==> config.mk <==
export PLATFORM = asap7
export DESIGN_NAME = button_scan_debouncer
export DESIGN_NICKNAME = d
export VERILOG_FILES = /design/src/rtl/button_scan_debouncer_pkg.sv /design/src/rtl/button_scan_debouncer_btn_sync.sv /design/src/rtl/button_scan_debouncer.sv
export SDC_FILE = /design/constraint.sdc
export NUM_CORES = 1
export LEC_CHECK = 0
export BUFFER_PORTS_ARGS = -buffer_cell BUFx2_ASAP7_75t_R
export CORE_ASPECT_RATIO = 2
export CORE_MARGIN = 1.2
export CORE_UTILIZATION = 50
export CORNER = BC
export DETAILED_ROUTE_END_ITERATION = 16
export GPL_TIMING_DRIVEN = 0
export PLACE_DENSITY = 0.82
export SLEW_MARGIN = 20
export SYNTH_ARGS = -nofsm -noshare
export SYNTH_HDL_FRONTEND = slang
export SYNTH_SLANG_ARGS = --single-unit
==> constraint.sdc <==
# times in ps, capacitances in fF
create_clock -name clk -period 550 [get_ports clk]
set_input_delay 82.5 -clock clk [delete_from_list [all_inputs] [get_ports clk]]
set_output_delay 82.5 -clock clk [all_outputs]
set_load 1 [all_outputs]
==> src/rtl/button_scan_debouncer_pkg.sv <==
// Shared definitions for the button debounce scheduler: FSM encoding,
// default settle width and the round-robin wrap helper.
package button_scan_debouncer_pkg;

    // 2'd3 is unused and steers back to SCAN
    typedef enum logic [1:0] {
        SCAN   = 2'd0,
        SETTLE = 2'd1,
        COMMIT = 2'd2
    } state_t;

    // 2^19-1 cycles is roughly 10 ms at 50 MHz
    localparam int SETTLE_W_DEFAULT = 19;

    function automatic int wrap_inc(input int i, input int n);
        return (i + 1 >= n) ? 0 : i + 1;
    endfunction

endpackage

==> src/rtl/button_scan_debouncer_btn_sync.sv <==
// Two-flop synchronizer, one chain per raw button input.
module btn_sync #(
    parameter int NUM_BTN = 4
) (
    input  logic               clk,
    input  logic               reset_n,
    input  logic [NUM_BTN-1:0] raw,
    output logic [NUM_BTN-1:0] sync
);

    logic [NUM_BTN-1:0] meta;

    always_ff @(posedge clk or negedge reset_n) begin
        if (!reset_n) begin
            meta <= '0;
            sync <= '0;
        end else begin
            meta <= raw;
            sync <= meta;
        end
    end

endmodule

==> src/rtl/button_scan_debouncer.sv <==
// Debounces all game buttons with a single settle timer that is handed
// round-robin to whichever button currently disagrees with its stable level.
module button_scan_debouncer
    import button_scan_debouncer_pkg::*;
#(
    parameter int NUM_BTN  = 4,
    parameter int SETTLE_W = SETTLE_W_DEFAULT,
    parameter int IDX_W    = $clog2(NUM_BTN)
) (
    input  logic               clk,
    input  logic               reset_n,
    input  logic [NUM_BTN-1:0] raw,
    output logic [NUM_BTN-1:0] q,
    output logic [NUM_BTN-1:0] rise,
    output logic [NUM_BTN-1:0] fall,
    output logic               busy,
    output logic [IDX_W-1:0]   active_idx
);

    state_t              state;
    logic [IDX_W-1:0]    ptr;
    logic [SETTLE_W-1:0] timer;
    logic [NUM_BTN-1:0]  sync;
    logic [NUM_BTN-1:0]  pending;
    logic                found;
    logic [IDX_W-1:0]    pick;
    logic [IDX_W-1:0]    cand;
    logic [IDX_W-1:0]    next_ptr;

    btn_sync #(.NUM_BTN(NUM_BTN)) u_sync (
        .clk     (clk),
        .reset_n (reset_n),
        .raw     (raw),
        .sync    (sync)
    );

    assign pending  = sync ^ q;
    assign next_ptr = IDX_W'(wrap_inc(int'(active_idx), NUM_BTN));

    // First pending button at or after ptr, wrapping past the top index
    always_comb begin
        found = 1'b0;
        pick  = '0;
        cand  = '0;
        for (int k = 0; k < NUM_BTN; k++) begin
            cand = IDX_W'((int'(ptr) + k) % NUM_BTN);
            if (!found && pending[cand]) begin
                found = 1'b1;
                pick  = cand;
            end
        end
    end

    always_ff @(posedge clk or negedge reset_n) begin
        if (!reset_n) begin
            state      <= SCAN;
            ptr        <= '0;
            timer      <= '0;
            active_idx <= '0;
            busy       <= 1'b0;
            q          <= '0;
            rise       <= '0;
            fall       <= '0;
        end else begin
            rise <= '0;
            fall <= '0;
            case (state)
                SCAN: begin
                    if (found) begin
                        active_idx <= pick;
                        timer      <= '1;
                        busy       <= 1'b1;
                        state      <= SETTLE;
                    end
                end
                SETTLE: begin
                    if (pending[active_idx]) begin
                        timer <= timer - SETTLE_W'(1);
                        if (timer == SETTLE_W'(1))
                            state <= COMMIT;
                    end else begin
                        // Bounced back before the window closed: drop it
                        ptr   <= next_ptr;
                        busy  <= 1'b0;
                        state <= SCAN;
                    end
                end
                COMMIT: begin
                    q[active_idx] <= ~q[active_idx];
                    if (q[active_idx])
                        fall[active_idx] <= 1'b1;
                    else
                        rise[active_idx] <= 1'b1;
                    ptr   <= next_ptr;
                    busy  <= 1'b0;
                    state <= SCAN;
                end
                default: begin
                    busy  <= 1'b0;
                    state <= SCAN;
                end
            endcase
        end
    end

endmodule

==> asap7_excerpts/config.mk <==
# From asap7/config.mk (excerpt)
# The design's config.mk overrides what is set with ?=.
export DONT_USE_CELLS          = *x1p*_ASAP7* *xp*_ASAP7*
export DONT_USE_CELLS          += SDF* ICG*
export IO_PLACER_H             ?= M4
export IO_PLACER_V             ?= M5
export MIN_ROUTING_LAYER       ?= M2
export MIN_CLK_ROUTING_LAYER   ?= M4
export MAX_ROUTING_LAYER       ?= M7
==> asap7_excerpts/tech.lef <==
# From asap7/lef/asap7_tech_1x_201209.lef (excerpt)
LAYER M2
  TYPE ROUTING ;
  DIRECTION HORIZONTAL ;
  WIDTH 0.018 ;
  PITCH 0.045 0.036 ;
END M2
LAYER M3
  TYPE ROUTING ;
  DIRECTION VERTICAL ;
  PITCH 0.036 ;
  WIDTH 0.018 ;
END M3
LAYER M4
  TYPE ROUTING ;
  DIRECTION HORIZONTAL ;
  PITCH 0.048 ;
  WIDTH 0.024 ;
END M4
LAYER M5
  TYPE ROUTING ;
  DIRECTION VERTICAL ;
  PITCH 0.048 ;
  WIDTH 0.024 ;
END M5
LAYER M6
  TYPE ROUTING ;
  DIRECTION HORIZONTAL ;
  PITCH 0.064 ;
  WIDTH 0.032 ;
END M6
LAYER M7
  TYPE ROUTING ;
  DIRECTION VERTICAL ;
  PITCH 0.064 ;
  WIDTH 0.032 ;
  TYPE ROUTING ;
  DIRECTION VERTICAL ;
END M7
# From asap7/lef/asap7sc7p5t_28_R_1x_220121a.lef (excerpt)
SITE asap7sc7p5t
  CLASS CORE ;
  SIZE 0.054 BY 0.270 ;
END asap7sc7p5t
==> asap7_excerpts/setRC.tcl <==
# From asap7/setRC.tcl (excerpt)
# kohm/um and fF/um, for estimates until the routed wires are extracted.
set_layer_rc -layer M2 -resistance 4.62311E-02 -capacitance 1.84542E-01
set_layer_rc -layer M3 -resistance 3.63251E-02 -capacitance 1.53955E-01
set_layer_rc -layer M4 -resistance 2.03083E-02 -capacitance 1.89434E-01
set_layer_rc -layer M5 -resistance 1.93005E-02 -capacitance 1.71593E-01
set_layer_rc -layer M6 -resistance 1.18619E-02 -capacitance 1.76146E-01
set_layer_rc -layer M7 -resistance 1.25311E-02 -capacitance 1.47030E-01
set_wire_rc -signal -resistance 3.23151E-02 -capacitance 1.73323E-01
set_wire_rc -clock -resistance 5.13971E-02 -capacitance 1.44549E-01
==> asap7_excerpts/cells.lib <==
/* An excerpt, not the whole library; the values are those that the flow read. Cells: for some kinds
   of gate, the type with the most instances after synthesis (run 1). Some cells of the worst setup
   path after synthesis (run 1) are included. Some of that path's arcs have their delay table, in
   full. Where several tables fit an arc's edges, the slowest sets its delay; tables that set no
   delay on this path are left out. All files have the units and conditions of the first. Other
   cells, attributes and tables are omitted. */
/* asap7/lib/NLDM/asap7sc7p5t_AO_RVT_FF_nldm_211120.lib.gz */
library (asap7sc7p5t_AO_RVT_FF_nldm_211120) {
  delay_model : table_lookup;
  capacitive_load_unit (1,ff);
  leakage_power_unit : "1pW";
  time_unit : "1ps";
  voltage_unit : "1V";
  nom_temperature : 0;
  nom_voltage : 0.77;
  operating_conditions (PVT_0P77V_0C) {
    process : 1;
    temperature : 0;
    voltage : 0.77;
  }
  cell (AO21x1_ASAP7_75t_R) {
    area : 0.08748;
    leakage_power () {
      value : 82.0151;
    }
    pin (Y) {
      direction : output;
      function : "(A1 * A2) + (B)";
      max_capacitance : 46.08;
    }
    pin (A1) {
      direction : input;
      capacitance : 0.620008;
    }
    pin (A2) {
      direction : input;
      capacitance : 0.634173;
    }
    pin (B) {
      direction : input;
      capacitance : 0.634463;
    }
  }
}
/* asap7/lib/NLDM/asap7sc7p5t_INVBUF_RVT_FF_nldm_220122.lib.gz */
library (asap7sc7p5t_INVBUF_RVT_FF_nldm_211120) {
  cell (INVx1_ASAP7_75t_R) {
    area : 0.04374;
    leakage_power () {
      value : 32.6162;
    }
    pin (Y) {
      direction : output;
      function : "!A";
      max_capacitance : 46.08;
    }
    pin (A) {
      direction : input;
      capacitance : 0.683716;
    }
  }
}
/* asap7/lib/NLDM/asap7sc7p5t_SIMPLE_RVT_FF_nldm_211120.lib.gz */
library (asap7sc7p5t_SIMPLE_RVT_FF_nldm_250407) {
  lu_table_template (delay_template_7x7) {
    variable_1 : input_net_transition;
    variable_2 : total_output_net_capacitance;
  }
  cell (AND3x1_ASAP7_75t_R) {
    area : 0.08748;
    cell_leakage_power : 64.4823;
    leakage_power () {
      value : 64.4823;
    }
    pin (Y) {
      direction : output;
      function : "(A * B * C)";
      max_capacitance : 46.08;
    }
    pin (A) {
      direction : input;
      capacitance : 0.653322;
    }
    pin (B) {
      direction : input;
      capacitance : 0.612447;
    }
    pin (C) {
      direction : input;
      capacitance : 0.645417;
    }
  }
  cell (OR4x2_ASAP7_75t_R) {
    area : 0.11664;
    pin (Y) {
      direction : output;
      function : "(A) + (B) + (C) + (D)";
      max_capacitance : 92.16;
      timing () {
        related_pin : "D";
        timing_sense : positive_unate;
        timing_type : combinational;
        cell_fall (delay_template_7x7) {
          index_1 ("5, 10, 20, 40, 80, 160, 320");
          index_2 ("1.44, 2.88, 5.76, 11.52, 23.04, 46.08, 92.16");
          values ( \
            "31.6042, 34.883, 40.1276, 48.715, 63.5289, 91.0191, 144.699", \
            "32.4115, 35.6892, 40.9294, 49.5161, 64.3388, 91.8198, 145.517", \
            "33.878, 37.1541, 42.398, 50.9912, 65.8296, 93.2851, 147.001", \
            "36.5125, 39.7872, 45.0362, 53.6431, 68.4778, 95.9595, 149.639", \
            "40.348, 43.728, 49.1391, 57.9138, 72.9152, 100.441, 154.157", \
            "46.912, 50.4229, 55.989, 64.9699, 80.2001, 108.002, 161.838", \
            "59.0881, 62.8772, 68.7907, 78.2543, 93.878, 121.819, 175.719" \
          );
        }
      }
    }
    pin (A) {
      direction : input;
      capacitance : 0.656953;
    }
    pin (B) {
      direction : input;
      capacitance : 0.61397;
    }
    pin (C) {
      direction : input;
      capacitance : 0.611683;
    }
    pin (D) {
      direction : input;
      capacitance : 0.629715;
    }
  }
  cell (XNOR2x1_ASAP7_75t_R) {
    area : 0.17496;
    pin (Y) {
      direction : output;
      function : "(A * B) + (!A * !B)";
      max_capacitance : 46.08;
      timing () {
        related_pin : "A";
        timing_sense : positive_unate;
        timing_type : combinational;
        when : "B";
        cell_fall (delay_template_7x7) {
          index_1 ("5, 10, 20, 40, 80, 160, 320");
          index_2 ("0.72, 1.44, 2.88, 5.76, 11.52, 23.04, 46.08");
          values ( \
            "13.1358, 14.6932, 17.6057, 23.2657, 34.5973, 57.3855, 103.153", \
            "14.6472, 16.2286, 19.1849, 24.8991, 36.2777, 59.0627, 104.8", \
            "17.2066, 18.868, 21.9076, 27.699, 39.0877, 61.912, 107.66", \
            "21.1143, 22.8167, 25.9073, 31.7179, 43.1767, 66.0301, 111.758", \
            "26.4482, 28.2472, 31.4364, 37.3874, 48.8697, 71.6387, 117.391", \
            "33.6623, 35.6837, 39.1145, 45.1784, 56.6723, 79.5041, 125.073", \
            "43.6505, 45.9236, 49.7268, 56.0381, 67.6362, 90.4178, 136.161" \
          );
        }
      }
    }
    pin (A) {
      direction : input;
      capacitance : 1.68122;
    }
    pin (B) {
      direction : input;
      capacitance : 1.69924;
    }
  }
}
/* asap7/lib/NLDM/asap7sc7p5t_SEQ_RVT_FF_nldm_220123.lib */
library (asap7sc7p5t_SEQ_RVT_FF_nldm_220123) {
  cell (DFFASRHQNx1_ASAP7_75t_R) {
    area : 0.37908;
    leakage_power () {
      value : 190.671;
    }
    pin (QN) {
      direction : output;
      function : "IQN";
      max_capacitance : 46.08;
    }
    pin (CLK) {
      direction : input;
      capacitance : 0.503152;
    }
    pin (D) {
      direction : input;
      capacitance : 0.623429;
    }
    pin (RESETN) {
      direction : input;
      capacitance : 0.802909;
    }
    pin (SETN) {
      direction : input;
      capacitance : 1.16446;
    }
    ff (IQN,IQNN) {
      clear : "!SETN";
      clocked_on : "CLK";
      next_state : "!D";
      preset : "!RESETN";
    }
  }
}
Word-level counts from Yosys, hierarchy flattened:

Cells that the tools add are included.

* input port bits: 6
* bits in read-only memories: 0
* bits in latches: 0
* flip-flop bits (word level): 46
* memories kept: 0
* memory bits (writable): 0

* bitwise logic cells: 2
* divide/modulo/power cells: 0
* add/subtract/negate cells: 5
* eq/ne operators: 7
* mux-type cells: 40
* $mul: 0
* magnitude comparators: 7
* reduce and logical (&&, ||, !) cells: 15
* shift operators: 0

Operators with widths (number)
* $mux 19: 2
* $pmux 19 s2: 1
* $eq 19x1->1 const B: 1
* $sub 19x1->19 const B: 1
* $mux 2: 9
* $mux 4: 4
* $lt 2x3->1 const B: 5
* $mux 1: 13
* $bmux 1 s2: 6
* $pmux 2 s2: 2
* $reduce_and 2->1: 4
* $ne 2x2->1 const B: 3
* $add 2x2->2 const B: 2
* $bwmux 4: 1
* $logic_and 1x1->1: 4
* $reduce_bool 2->1: 2
* $xor 4x4->4: 1
* $add 2x1->3 const B: 1
* $ge 3x3->1 const B: 1
* $logic_not 1->1: 3
* $ne 3x3->1 const B: 1
* $reduce_and 3->1: 1
* $add 2x1->2 const B: 1
* $demux 1 s2: 1
* other kinds (6): 6

Depth between registers and ports, before layout:

Gate-level depths: netlist (run 1).

* depth in word-level cells: 15
* gate-level depth with buffers: 7
* depth with buffers taken out: 5

Modules after synthesis:

From an unflattened synthesis (run 1), not the netlist that was laid out.

* cell total of the unflattened synthesis: 258
* area, all modules: 38.754 µm²

Modules (own cells, without submodules)
* button_scan_debouncer: times used 1, area each 35.094 µm², cells an instance 241
* btn_sync: times used 1, area each 3.660 µm², cells an instance 17

Worst setup path after synthesis (run 1):

No wires, ideal clock.

* kind: register to register
* start: reg q[0]
* end: reg timer[9]
* arrival time: 206.9 ps
* period minus slack after synthesis: 212.1 ps
* path buffers: 1
* path slack: 337.9 ps
* data required time: 544.8 ps
* stages on the path, launching flop included: 7
* library setup time: 5.2 ps
* path through: DFFASRHQNx1 -> XNOR2x1 -> AO22x2 -> OR4x2 -> BUFx6f -> OR5x1 -> AO21x2

* word-level cells in the longest chain between the ends: 15

RTL lines
* from (decl): line button_scan_debouncer.sv:13 `output logic [NUM_BTN-1:0] q,`
* from (signal, indexed assignment): line button_scan_debouncer.sv:89 `q[active_idx] <= ~q[active_idx];`
* $xor 4x4->4 *: line button_scan_debouncer.sv:37 `assign pending = sync ^ q;`
* $bmux 1 s2: line button_scan_debouncer.sv:47 `if (!found && pending[cand]) begin`
* $mux 1 (not written as such): line button_scan_debouncer.sv:47
* $mux 1: line button_scan_debouncer.sv:47
* $logic_not 1->1: line button_scan_debouncer.sv:47
* $logic_and 1x1->1: line button_scan_debouncer.sv:47
* $mux 1: line button_scan_debouncer.sv:47
* $logic_not 1->1: line button_scan_debouncer.sv:47
* $logic_and 1x1->1: line button_scan_debouncer.sv:47
* $mux 1: line button_scan_debouncer.sv:47
* $logic_not 1->1: line button_scan_debouncer.sv:47
* $logic_and 1x1->1: line button_scan_debouncer.sv:47
* $mux 1: line button_scan_debouncer.sv:47
* $ne 2x2->1 (no source line)
* $reduce_and 3->1 (no source line) *
* to (signal assigned): line button_scan_debouncer.sv:78 `timer <= timer - SETTLE_W'(1);`
* to (decl): line button_scan_debouncer.sv:22 `logic [SETTLE_W-1:0] timer;`

Every way passes the cells marked *; elsewhere a longest branch is shown, timed or not. The select of a mux whose other input is x is not followed.
A chain may end at the register's enable or synchronous reset.

Worst setup path after layout (run 1):

* start: reg q[0]
* end: reg timer[1]

The elaborated chain is that of the path after synthesis.

The excerpt's cells in the synthesized netlist (run 1):

Cells by type
* DFFASRHQNx1: number 46, total area 17.438 µm²
* INVx1: number 38, total area 1.662 µm²
* AO21x1: number 27, total area 2.362 µm²
* AND3x1: number 18, total area 1.575 µm²
* XNOR2x1: number 1, total area 0.175 µm²
* OR4x2: number 1, total area 0.117 µm²
* types not in the excerpt (27): number 122, total area 13.122 µm²
* total: number 253, total area 36.450 µm²

Slew, load and delay along the worst setup path after synthesis (run 1):

No wires, ideal clock.

* kind: register to register
* launch clock arrival: 0.0 ps

Arc by arc
* DFFASRHQNx1: arc CLK->QN, transitions rise->fall, slew at the input 0.0 ps, load capacitance 4.00 fF, arc delay 49.0 ps, output arrival 49.0 ps
* XNOR2x1: arc A->Y, transitions fall->fall, slew at the input 32.2 ps, load capacitance 5.16 fF, arc delay 28.9 ps, output arrival 77.9 ps
* AO22x2: arc A1->Y, transitions fall->fall, slew at the input 29.4 ps, load capacitance 1.28 fF, arc delay 24.5 ps, output arrival 102.4 ps
* OR4x2: arc D->Y, transitions fall->fall, slew at the input 8.3 ps, load capacitance 4.89 fF, arc delay 39.1 ps, output arrival 141.4 ps
* BUFx6f: arc A->Y, transitions fall->fall, slew at the input 21.1 ps, load capacitance 5.76 fF, arc delay 18.3 ps, output arrival 159.8 ps
* OR5x1: arc C->Y, transitions fall->fall, slew at the input 8.7 ps, load capacitance 0.64 fF, arc delay 30.1 ps, output arrival 189.8 ps
* AO21x2: arc A2->Y, transitions fall->fall, slew at the input 11.3 ps, load capacitance 0.62 fF, arc delay 17.0 ps, output arrival 206.9 ps

* arrival time: 206.9 ps
* data required time: 544.8 ps
* path slack: 337.9 ps

==> results.toml, run 1 <==
[sta]
relSlewSlack_pct = 53.8
drv_slew = 0
fin_setup_tns_ps = 0
skew_ps = 3.18
tightestPinTransition_ps = 148
fmax_mhz = 4340
hold_violations = 0
min_period_ps = 230
setup-violations-final = 0
finalCritPeriodShare_pct = 41.8
rsz0062_at_grt = "false"

[cells_and_area]
drive_above_1_share_pct = 24.8
diodes = 0
nFillCells = 382
final_util_pct = 61.0
area_delta_synth_final_pct = 19.2
post-route-cell-area_um2 = 43.4
final_nets = 331

[drt]
drt-initial-drc-count = 36
ant_nets = 0
firstDrtPassIters = 2
vias_per_cell = 6.01
routed_wl_um = 638
dr_wl_m4_um = 41
vias = 2488
route.layer.m2.wl_um = 181
avgRoutedWirePerCell_um = 1.54
m3_length_um = 394
drc = 0

[clock_network]
cts_sinks = 46
clockBufferDepth = 2
cts_buffers = 5
postCtsSetupBuffers = 0
cts_tree = "built"
ctsResizeCount = 0
clkTransAtPathRegs_ps = 19
h-tree-depth = 2
hold_buffers = 0
clk_latency_ps = 44
root_buffer = "BUFx4"

[status]
status = "finished, final reports clean"

[yosys]
syn_inst = 253
async_flop_share_pct = 100
ys_types = 33
synth_top_cell_by_area = "DFFASRHQNx1"
synth_common_cells = "DFFASRHQNx1 (46), INVx1 (38), AO21x1 (27)"
synth-seq-area-share_pct = 47.8
ys_ff_latch = 46
synth.yosys.warnings = 1
synth_most_common_cell = "DFFASRHQNx1"
synthFlopType = "DFFASRHQNx1"
synth_area_leaders = "DFFASRHQNx1 (48%), AO21x1 (6.5%), INVx1 (4.6%)"
syn_area_um2 = 36.5
syn_area_per_cell_um2 = 0.144
synth.top_cell.area_share_pct = 47.8

[critical_path]
crit_fanout = 10
rrSetupSlack_ps = 320
required_ps = 581
crit_type = "flop to flop"
end_kind = "flop"
start_kind = "flop"
critPathArrivalTime_ps = 261

[floorplan]
dieArea_um2 = 122
row_count = 44
die_w_um = 8.44
fp.coreArea_um2 = 71.2
start_util_pct = 51.2
boundaryPins = 21
die_y_um = 14.5

[global_route]
grt_usage_pct = 6.98
grt_max_degree = 47
grt_pass1_vias = 2378
grt-ovfl-total = 0
grt_first_pass_wirelength_mm = 1.08

[place]
portBuffers = 20
gp_congestion = 0.510
place_area_um2 = 42.4
dp_hpwl_um = 488

[hold_path]
hold_path.class = "flop to flop"

[pwr]
power.leakage_nw = 21.5
power_density_nw_per_um2 = 8600
ir_worst_vdd_mv = 1.99

[job]
cap_violations = 0
-- final cells by class --
class | count | area (um2) | area share (%)
clock buffers | 7 | 0.919 | 2.11
tie cells | 46 | 2.01 | 4.63
clock inverters | 1 | 0.0875 | 0.201
well taps | 88 | 2.57 | 5.91
inverters | 40 | 1.78 | 4.09
repair buffers | 20 | 1.46 | 3.36
plain buffers | 10 | 0.991 | 2.28
flip-flops and latches | 46 | 17.4 | 40.1
multi-input cells | 156 | 16.2 | 37.3
-- state kept, by name, indices dropped and copies added (netlist names) --
name / flops
active_idx: 2
u_sync.meta: 4
busy: 1
timer: 19
u_sync.sync: 4
rise: 4
fall: 4
q: 4
state: 2
ptr: 2
-- critical path, stage by stage, from the launching register on --
cell and delay [ps]:
DFFASRHQNx1 55, XNOR2x1 32, AO22x2 26, OR4x2 41, BUFx4f 25, NAND2x1 13
OA211x2 21
-- through the flow --
| stage | hold WS [ps] | setup WS (ps) | power [mW] | cells |
|---|---|---|---|---|
| after detailed placement | 31.8 | 326 | 0.291 | 406 |
| after global routing | 33.6 | 314 | 0.384 | 414 |
| after CTS | 31.8 | 322 | 0.374 | 414 |
| final | 31.6 | 320 | 0.374 | 414 |
| after global placement | 31.5 | 325 | 0.289 | 406 |
| after floorplan | 30.8 | 338 | 0.266 | 298 |
-- final timing paths --
kind	startpoint	endpoint	depth (start not counted)
setup / recovery	q[0]	timer[1]	6
hold / removal	u_sync.meta[0]	u_sync.sync[0]	1
setup reg to reg	q[0]	timer[1]	6
hold reg to reg	u_sync.meta[0]	u_sync.sync[0]	1
max in group asynchronous	reset_n	rise[3]	1
min in group asynchronous	reset_n	fall[0]	1
-- cells by family after synthesis --
kind of cell	after synthesis	synth area share (%)
other cells	1	0.120
buf+inv	50	7.60
compound gates	54	15.4
flops	46	47.8
simple gates	88	22.8
xor+xnor	14	6.20
-- where the power goes --
| group | total (mW) | internal, mW | switching (mW) | leakage, nW |
|---|---|---|---|---|
| Sequential | 0.130 | 0.117 | 0.0132 | 5.42 |
| Clock | 0.0848 | 0.0434 | 0.0414 | 0.826 |
| Combinational | 0.159 | 0.0691 | 0.0899 | 15.2 |
| Total | 0.374 | 0.229 | 0.145 | 21.5 |
-- placed cells by master, fill, tap and decap left out, drive strengths merged, types with 2 or more instances in the layout --
master and n:
BUF 37, AOI21 4, INV 41, TIEHI 46, OA211 4, OAI21 8, OR3 11, AND3 18
OR5 4, NAND3 2, OA21 3, AND4 8, XNOR2 10, XOR2 4, AOI211 2, AO21 30
OR4 9, AND5 3, DFFASRHQN 46, AND2 13, OR2 2, NOR2 5, NAND2 13
-- per-layer routing --
metal,track usage (%),vias up,share of wire [%]
M7,0,-,0
M6,0,0,0
M5,2.61,0,3.1
M4,2.12,24,6.4
M3,17.3,126,62
M2,11.2,1386,28
M1,-,952,-
No activity file was read; power rests on OpenSTA's default activity.
==> inputs of run 2 (changes only) <==
Settings changed: ABC_AREA set to 1.
Clock period 550 ps to 238 ps, I/O delays scaled along.
==> run 2 against run 1 <==
  * Sequential cell count did not move
  * Combinational power rose to 8.1 times the previous value
  * Critical path depth grew 3
  * Clock power up 99%
  * Routed wire length is 25% higher
  * Global-route usage is essentially flat
  * Sequential power grew to 3.4 times the previous value
  * Cell area rose by 28%
  * Power rose to 5.1 times the previous value
  * Largest power group unchanged
  * Highest routed layer unchanged
==> results.toml, run 2 <==
[clock_network]
root_buffer = "BUFx4"
clockBufferDepth = 2
h-tree-depth = 2
cts_buffers = 5
clkTransAtPathRegs_ps = 24
clk_latency_ps = 44
cts_tree = "built"
cts_sinks = 46

[drt]
ant_nets = 0
firstDrtPassIters = 2
routed_wl_um = 796
avgRoutedWirePerCell_um = 1.50
drt-initial-drc-count = 31
drc = 0
vias_per_cell = 5.49
vias = 2920

[critical_path]
crit_slowest_cell = "DFFASRHQNx1"
crit_fanout = 10
startpoint = "u_sync.sync[1]"
start_kind = "flop"
critPathArrivalTime_ps = 263
required_ps = 269
crit_family = "flip-flops"
critPathMaxStageDelay_ps = 52
crit_buf_inv = 2
crit_path_cell_trace = "XNOR2x1, NAND2x1, NAND2x1, NAND2x1, OAI21x1, BUFx6f, INVx1, OAI21x1, OAI21x1"
crit_type = "flop to flop"
r2r_start = "u_sync.sync[1]"
end_kind = "flop"

[cells_and_area]
nFillCells = 470
final_cell_mix = "NAND2x1 (51), INVx1 (50), DFFASRHQNx1 (46), TIEHIx1 (46), NOR2x1 (36)"
area_delta_synth_final_pct = 21.5
diodes = 0
regMostFlops = "timer"
largest_register_ffs = 19
final_common_cell = "NAND2x1"
final_nets = 439
drive_above_1_share_pct = 29.0

[floorplan]
die_w_um = 9.18
row_count = 49
start_util_pct = 51.8
boundaryPins = 21
fp.coreArea_um2 = 88.6
dieArea_um2 = 146
die_y_um = 16.0

[job]
cap_violations = 0

[sta]
relSlewSlack_pct = 51.3
hold_violations = 0
hold_ws_ps = 10.4
fmax_mhz = 4320
fin_ws_ps = 6.36
drv_slew = 0
setup-violations-final = 0
skew_ps = 3.51
min_period_ps = 232
finalCritPeriodShare_pct = 97.3
tightestPinTransition_ps = 156

[global_route]
grt_first_pass_wirelength_mm = 1.30
grt-ovfl-total = 0
grt_pass1_vias = 2902
grt_usage_pct = 6.94
grt_max_degree = 47

[yosys]
syn_inst = 331
synth_most_common_cell = "NAND2x1"
synth.top_cell.area_share_pct = 38.0
syn_area_um2 = 45.9
synth_common_cells = "NAND2x1 (51), INVx1 (50), DFFASRHQNx1 (46)"
synth_area_leaders = "DFFASRHQNx1 (38%), NAND2x1 (9.7%), OAI21x1 (7.9%)"
syn_area_per_cell_um2 = 0.139
ys_types = 32
synth-seq-area-share_pct = 38.0
synth_top_cell_by_area = "DFFASRHQNx1"
synthFlopType = "DFFASRHQNx1"
synth.yosys.warnings = 1
async_flop_share_pct = 100
ys_ff_latch = 46

[pwr]
clkPwrFrac_pct = 8.9
power_density_nw_per_um2 = 33900
p_int_mw = 0.949
ir_worst_vdd_mv = 7.83
sequentialPowerShare_pct = 23.5
power_mw = 1.89
power.leakage_nw = 29.0
comb_power_share_pct = 67.5
switching_power_mw = 0.943
switching_share_pct = 49.8

[hold_path]
hold_path.class = "input port to flop"
min_from = "raw[0]"

[place]
dp_hpwl_um = 624
gp_congestion = 0.520
dp_slack_ps = -4.21
portBuffers = 20

[status]
status = "finished, final reports clean"
-- run 2: per-layer routing --
layer  GRT usage (%)  routed length, um
M2              10.4                222
M4              1.17                 21
M6                 0                  0
M5              2.45                 23
M7                 0                  0
M3              18.9                528
-- run 2: final timing paths --
kind / slack (ps) / endpoint / depth (start not counted)
setup / recovery: 6 / active_idx[0] / 9
min in group asynchronous: 18 / u_sync.meta[2] / 1
setup reg to reg: 6 / active_idx[0] / 9
hold reg to reg: 28 / u_sync.sync[1] / 1
hold / removal: 10 / u_sync.meta[0] / 3
max in group asynchronous: 188 / timer[3] / 1
-- run 2: logic make-up after synthesis --
logic type / count (synthesis) / synth area share (%)
AO/OA/AOI/OAI: 61 / 15.5
buffers and inverters: 61 / 8.16
AND/OR/NAND/NOR: 144 / 31.9
XOR/XNOR: 18 / 6.41
flip-flops: 46 / 38.0
other: 1 / 0.0952
-- run 2: cell type report --
type / instances / area (um2) / area share [%]
Inverter: 54 / 2.58 / 4.62
Clock buffer: 5 / 0.510 / 0.914
Buffer: 7 / 1.14 / 2.04
Sequential cell: 46 / 17.4 / 31.2
Tap cell: 98 / 2.86 / 5.12
Multi-Input combinational cell: 223 / 24.7 / 44.3
Clock inverter: 3 / 0.496 / 0.888
Timing Repair Buffer: 50 / 4.08 / 7.31
Tie cell: 46 / 2.01 / 3.61
-- run 2: worst reg2reg max path, stage by stage, from the launching register on --
cell and delay, ps:
DFFASRHQNx1 52, XNOR2x1 27, NAND2x1 20, NAND2x1 11, NAND2x1 17, OAI21x1 16, BUFx6f 22, INVx1 26
OAI21x1 16, OAI21x1 11
-- run 2: metrics by stage --
step,area [um2],TNS (ps),cells,util (%)
finish,55.8,0,532,63.0
global route,55.8,-6.37,532,63.0
CTS,54.2,0,513,61.2
detailed placement,52.2,-6.75,494,58.9
global placement,52.2,0,494,58.9
floorplan,47.9,0,376,-
-- run 2: what timing repair did --
action / in CTS / in global routing
endpoints found under the setup margin: 11 / 14
setup buffers: 3 / 19
pin swaps: 1 / 5
resized for setup: 0 / 1
hold endpoints to repair: 4 / 0
hold buffers: 8 / 0
-- run 2: power by group through the flow --
stage / registers, mW / logic, mW / clock network, mW
2_1_floorplan: 0.463 / 1.04 / 0
3_3_place_gp: 0.473 / 1.13 / 0
3_5_place_dp: 0.475 / 1.14 / 0
4_1_cts: 0.447 / 1.19 / 0.172
5_1_grt: 0.451 / 1.33 / 0.179
6_report: 0.445 / 1.28 / 0.169
==> inputs of run 3 (changes only) <==
Settings changed: BUFFER_PORTS_ARGS -buffer_cell BUFx2_ASAP7_75t_R to unset, DONT_BUFFER_PORTS set to 1, PLACE_DENSITY 0.82 to 0.8.
==> run 3 against run 2 <==
  * First-iteration DRC count grew 45%
  * Power shrank 2.9%
  * Die area is the same
  * Critical endpoint is now timer[16]
  * Routed wire length shrank 3.1%
  * Critical path type unchanged
  * Sequential share of layout area grew 1.2 points
  * Non-clock buffer count shrank 26
  * Count of clock-buffer cells in the layout is the same
  * Setup slack lost 0.54 ps
==> results.toml, run 3 (same netlist as run 2, synthesis figures left out) <==
[status]
status = "finished, final reports clean"

[sta]
setup-violations-final = 0
relSlewSlack_pct = 48.3
skew_ps = 3.62
drv_slew = 0
finalCritPeriodShare_pct = 97.6
rsz0062_at_grt = "false"
hold_ws_ps = 10.2
min_period_ps = 232
tightestPinTransition_ps = 166
fin_ws_ps = 5.82
hold_violations = 0
fmax_mhz = 4310

[place]
gp_congestion = 0.573
portBuffers = 0
dp_hpwl_um = 611
dp_slack_ps = -4.87

[drt]
drc = 0
avgRoutedWirePerCell_um = 1.52
ant_nets = 0
routed_wl_um = 771
vias_per_cell = 5.57
drt-initial-drc-count = 45
vias = 2820
firstDrtPassIters = 4

[floorplan]
boundaryPins = 21
fp.coreArea_um2 = 88.6
dieArea_um2 = 146
die_y_um = 16.0
die_w_um = 9.18
row_count = 49
start_util_pct = 51.8

[pwr]
ir_worst_vdd_mv = 7.84
power.leakage_nw = 27.4
power_density_nw_per_um2 = 34200

[critical_path]
crit_fanout = 10
end_kind = "flop"
start_kind = "flop"
critPathArrivalTime_ps = 263
crit_type = "flop to flop"
required_ps = 269
rrSetupSlack_ps = 6

[cells_and_area]
nFillCells = 490
final_common_cell = "NAND2x1"
area_delta_synth_final_pct = 17.1
final_cell_mix = "NAND2x1 (51), INVx1 (49), DFFASRHQNx1 (46), TIEHIx1 (46), NOR2x1 (36)"
regMostFlops = "timer"
largest_register_ffs = 19
seq_area_um2 = 17.4
multi_input_area_um2 = 24.7
final_nets = 413
diodes = 0
drive_above_1_share_pct = 24.8

[clock_network]
cts_tree = "built"
clk_latency_ps = 45
clockBufferDepth = 2
cts_buffers = 5
root_buffer = "BUFx4"
cts_sinks = 46
h-tree-depth = 2
clkTransAtPathRegs_ps = 23

[global_route]
grt_first_pass_wirelength_mm = 1.30
grt_max_degree = 47
grt-ovfl-total = 0
grt_usage_pct = 6.91
grt_pass1_vias = 2910

[job]
cap_violations = 0

[hold_path]
hold_path.class = "input port to async pin"
==> run 3: per-layer routing <==
metal,wire [um],GRT usage [%],vias to the layer above
M3,502,18.8,99
M4,29,1.15,28
M7,0,0,-
M6,0,0,0
M5,25,2.33,0
M2,214,10.4,1578
M1,-,-,1115
==> run 3: final cells by class <==
class | count | area share (%)
buffer | 7 | 2.17
inverter | 54 | 4.82
clock buffer | 5 | 0.949
clock inverter | 3 | 0.921
tie | 46 | 3.74
multi-input combinational | 223 | 45.9
timing repair buffer | 24 | 3.77
tap | 98 | 5.31
sequential | 46 | 32.4
==> run 3: worst max-delay path, stage by stage, from the launching register on <==
cell and delay [ps]:
DFFASRHQNx1 60, XNOR2x1 25, NAND2x1 17, NAND2x1 13, NAND2x1 14, OAI21x1 14
NAND2x2 25, BUFx12f 21, OAI21x1 12, NAND2x2 11
==> run 3: where the power goes <==
part	internal (mW)	switching, mW
clock	0.0604	0.109
sequential	0.365	0.0810
combinational	0.476	0.746
==> run 3: repair_timing <==
item                                    4_1_cts  5_1_grt
setup buffers                                 5        6
pin swaps                                     1        2
hold endpoints to repair                     50        0
endpoints found under the setup margin       13       13
hold buffers                                 13        0
resized for setup                             0        1
==> run 3: through the flow <==
stage	power, mW	instance area (um2)	instances	setup TNS, ps	utilization (%)
finish	1.84	53.8	506	0	60.7
global route	1.91	53.8	506	0	60.7
CTS	1.82	53.3	500	0	60.1
detailed placement	1.60	50.8	474	-25.1	57.3
global placement	1.59	50.8	474	-13.8	57.3
floorplan	1.51	47.9	376	0	-
==> run 3: worst paths after layout <==
check / startpoint / end / cells past startpoint
worst max register to register: q[0] / timer[16] / 9
min in group clk: raw[1] / u_sync.meta[1] / 3
worst min-delay path: reset_n / active_idx[1] / 1
worst min register to register: u_sync.meta[1] / u_sync.sync[1] / 1
worst max-delay path: q[0] / timer[16] / 9
max in group asynchronous: reset_n / u_sync.meta[2] / 1
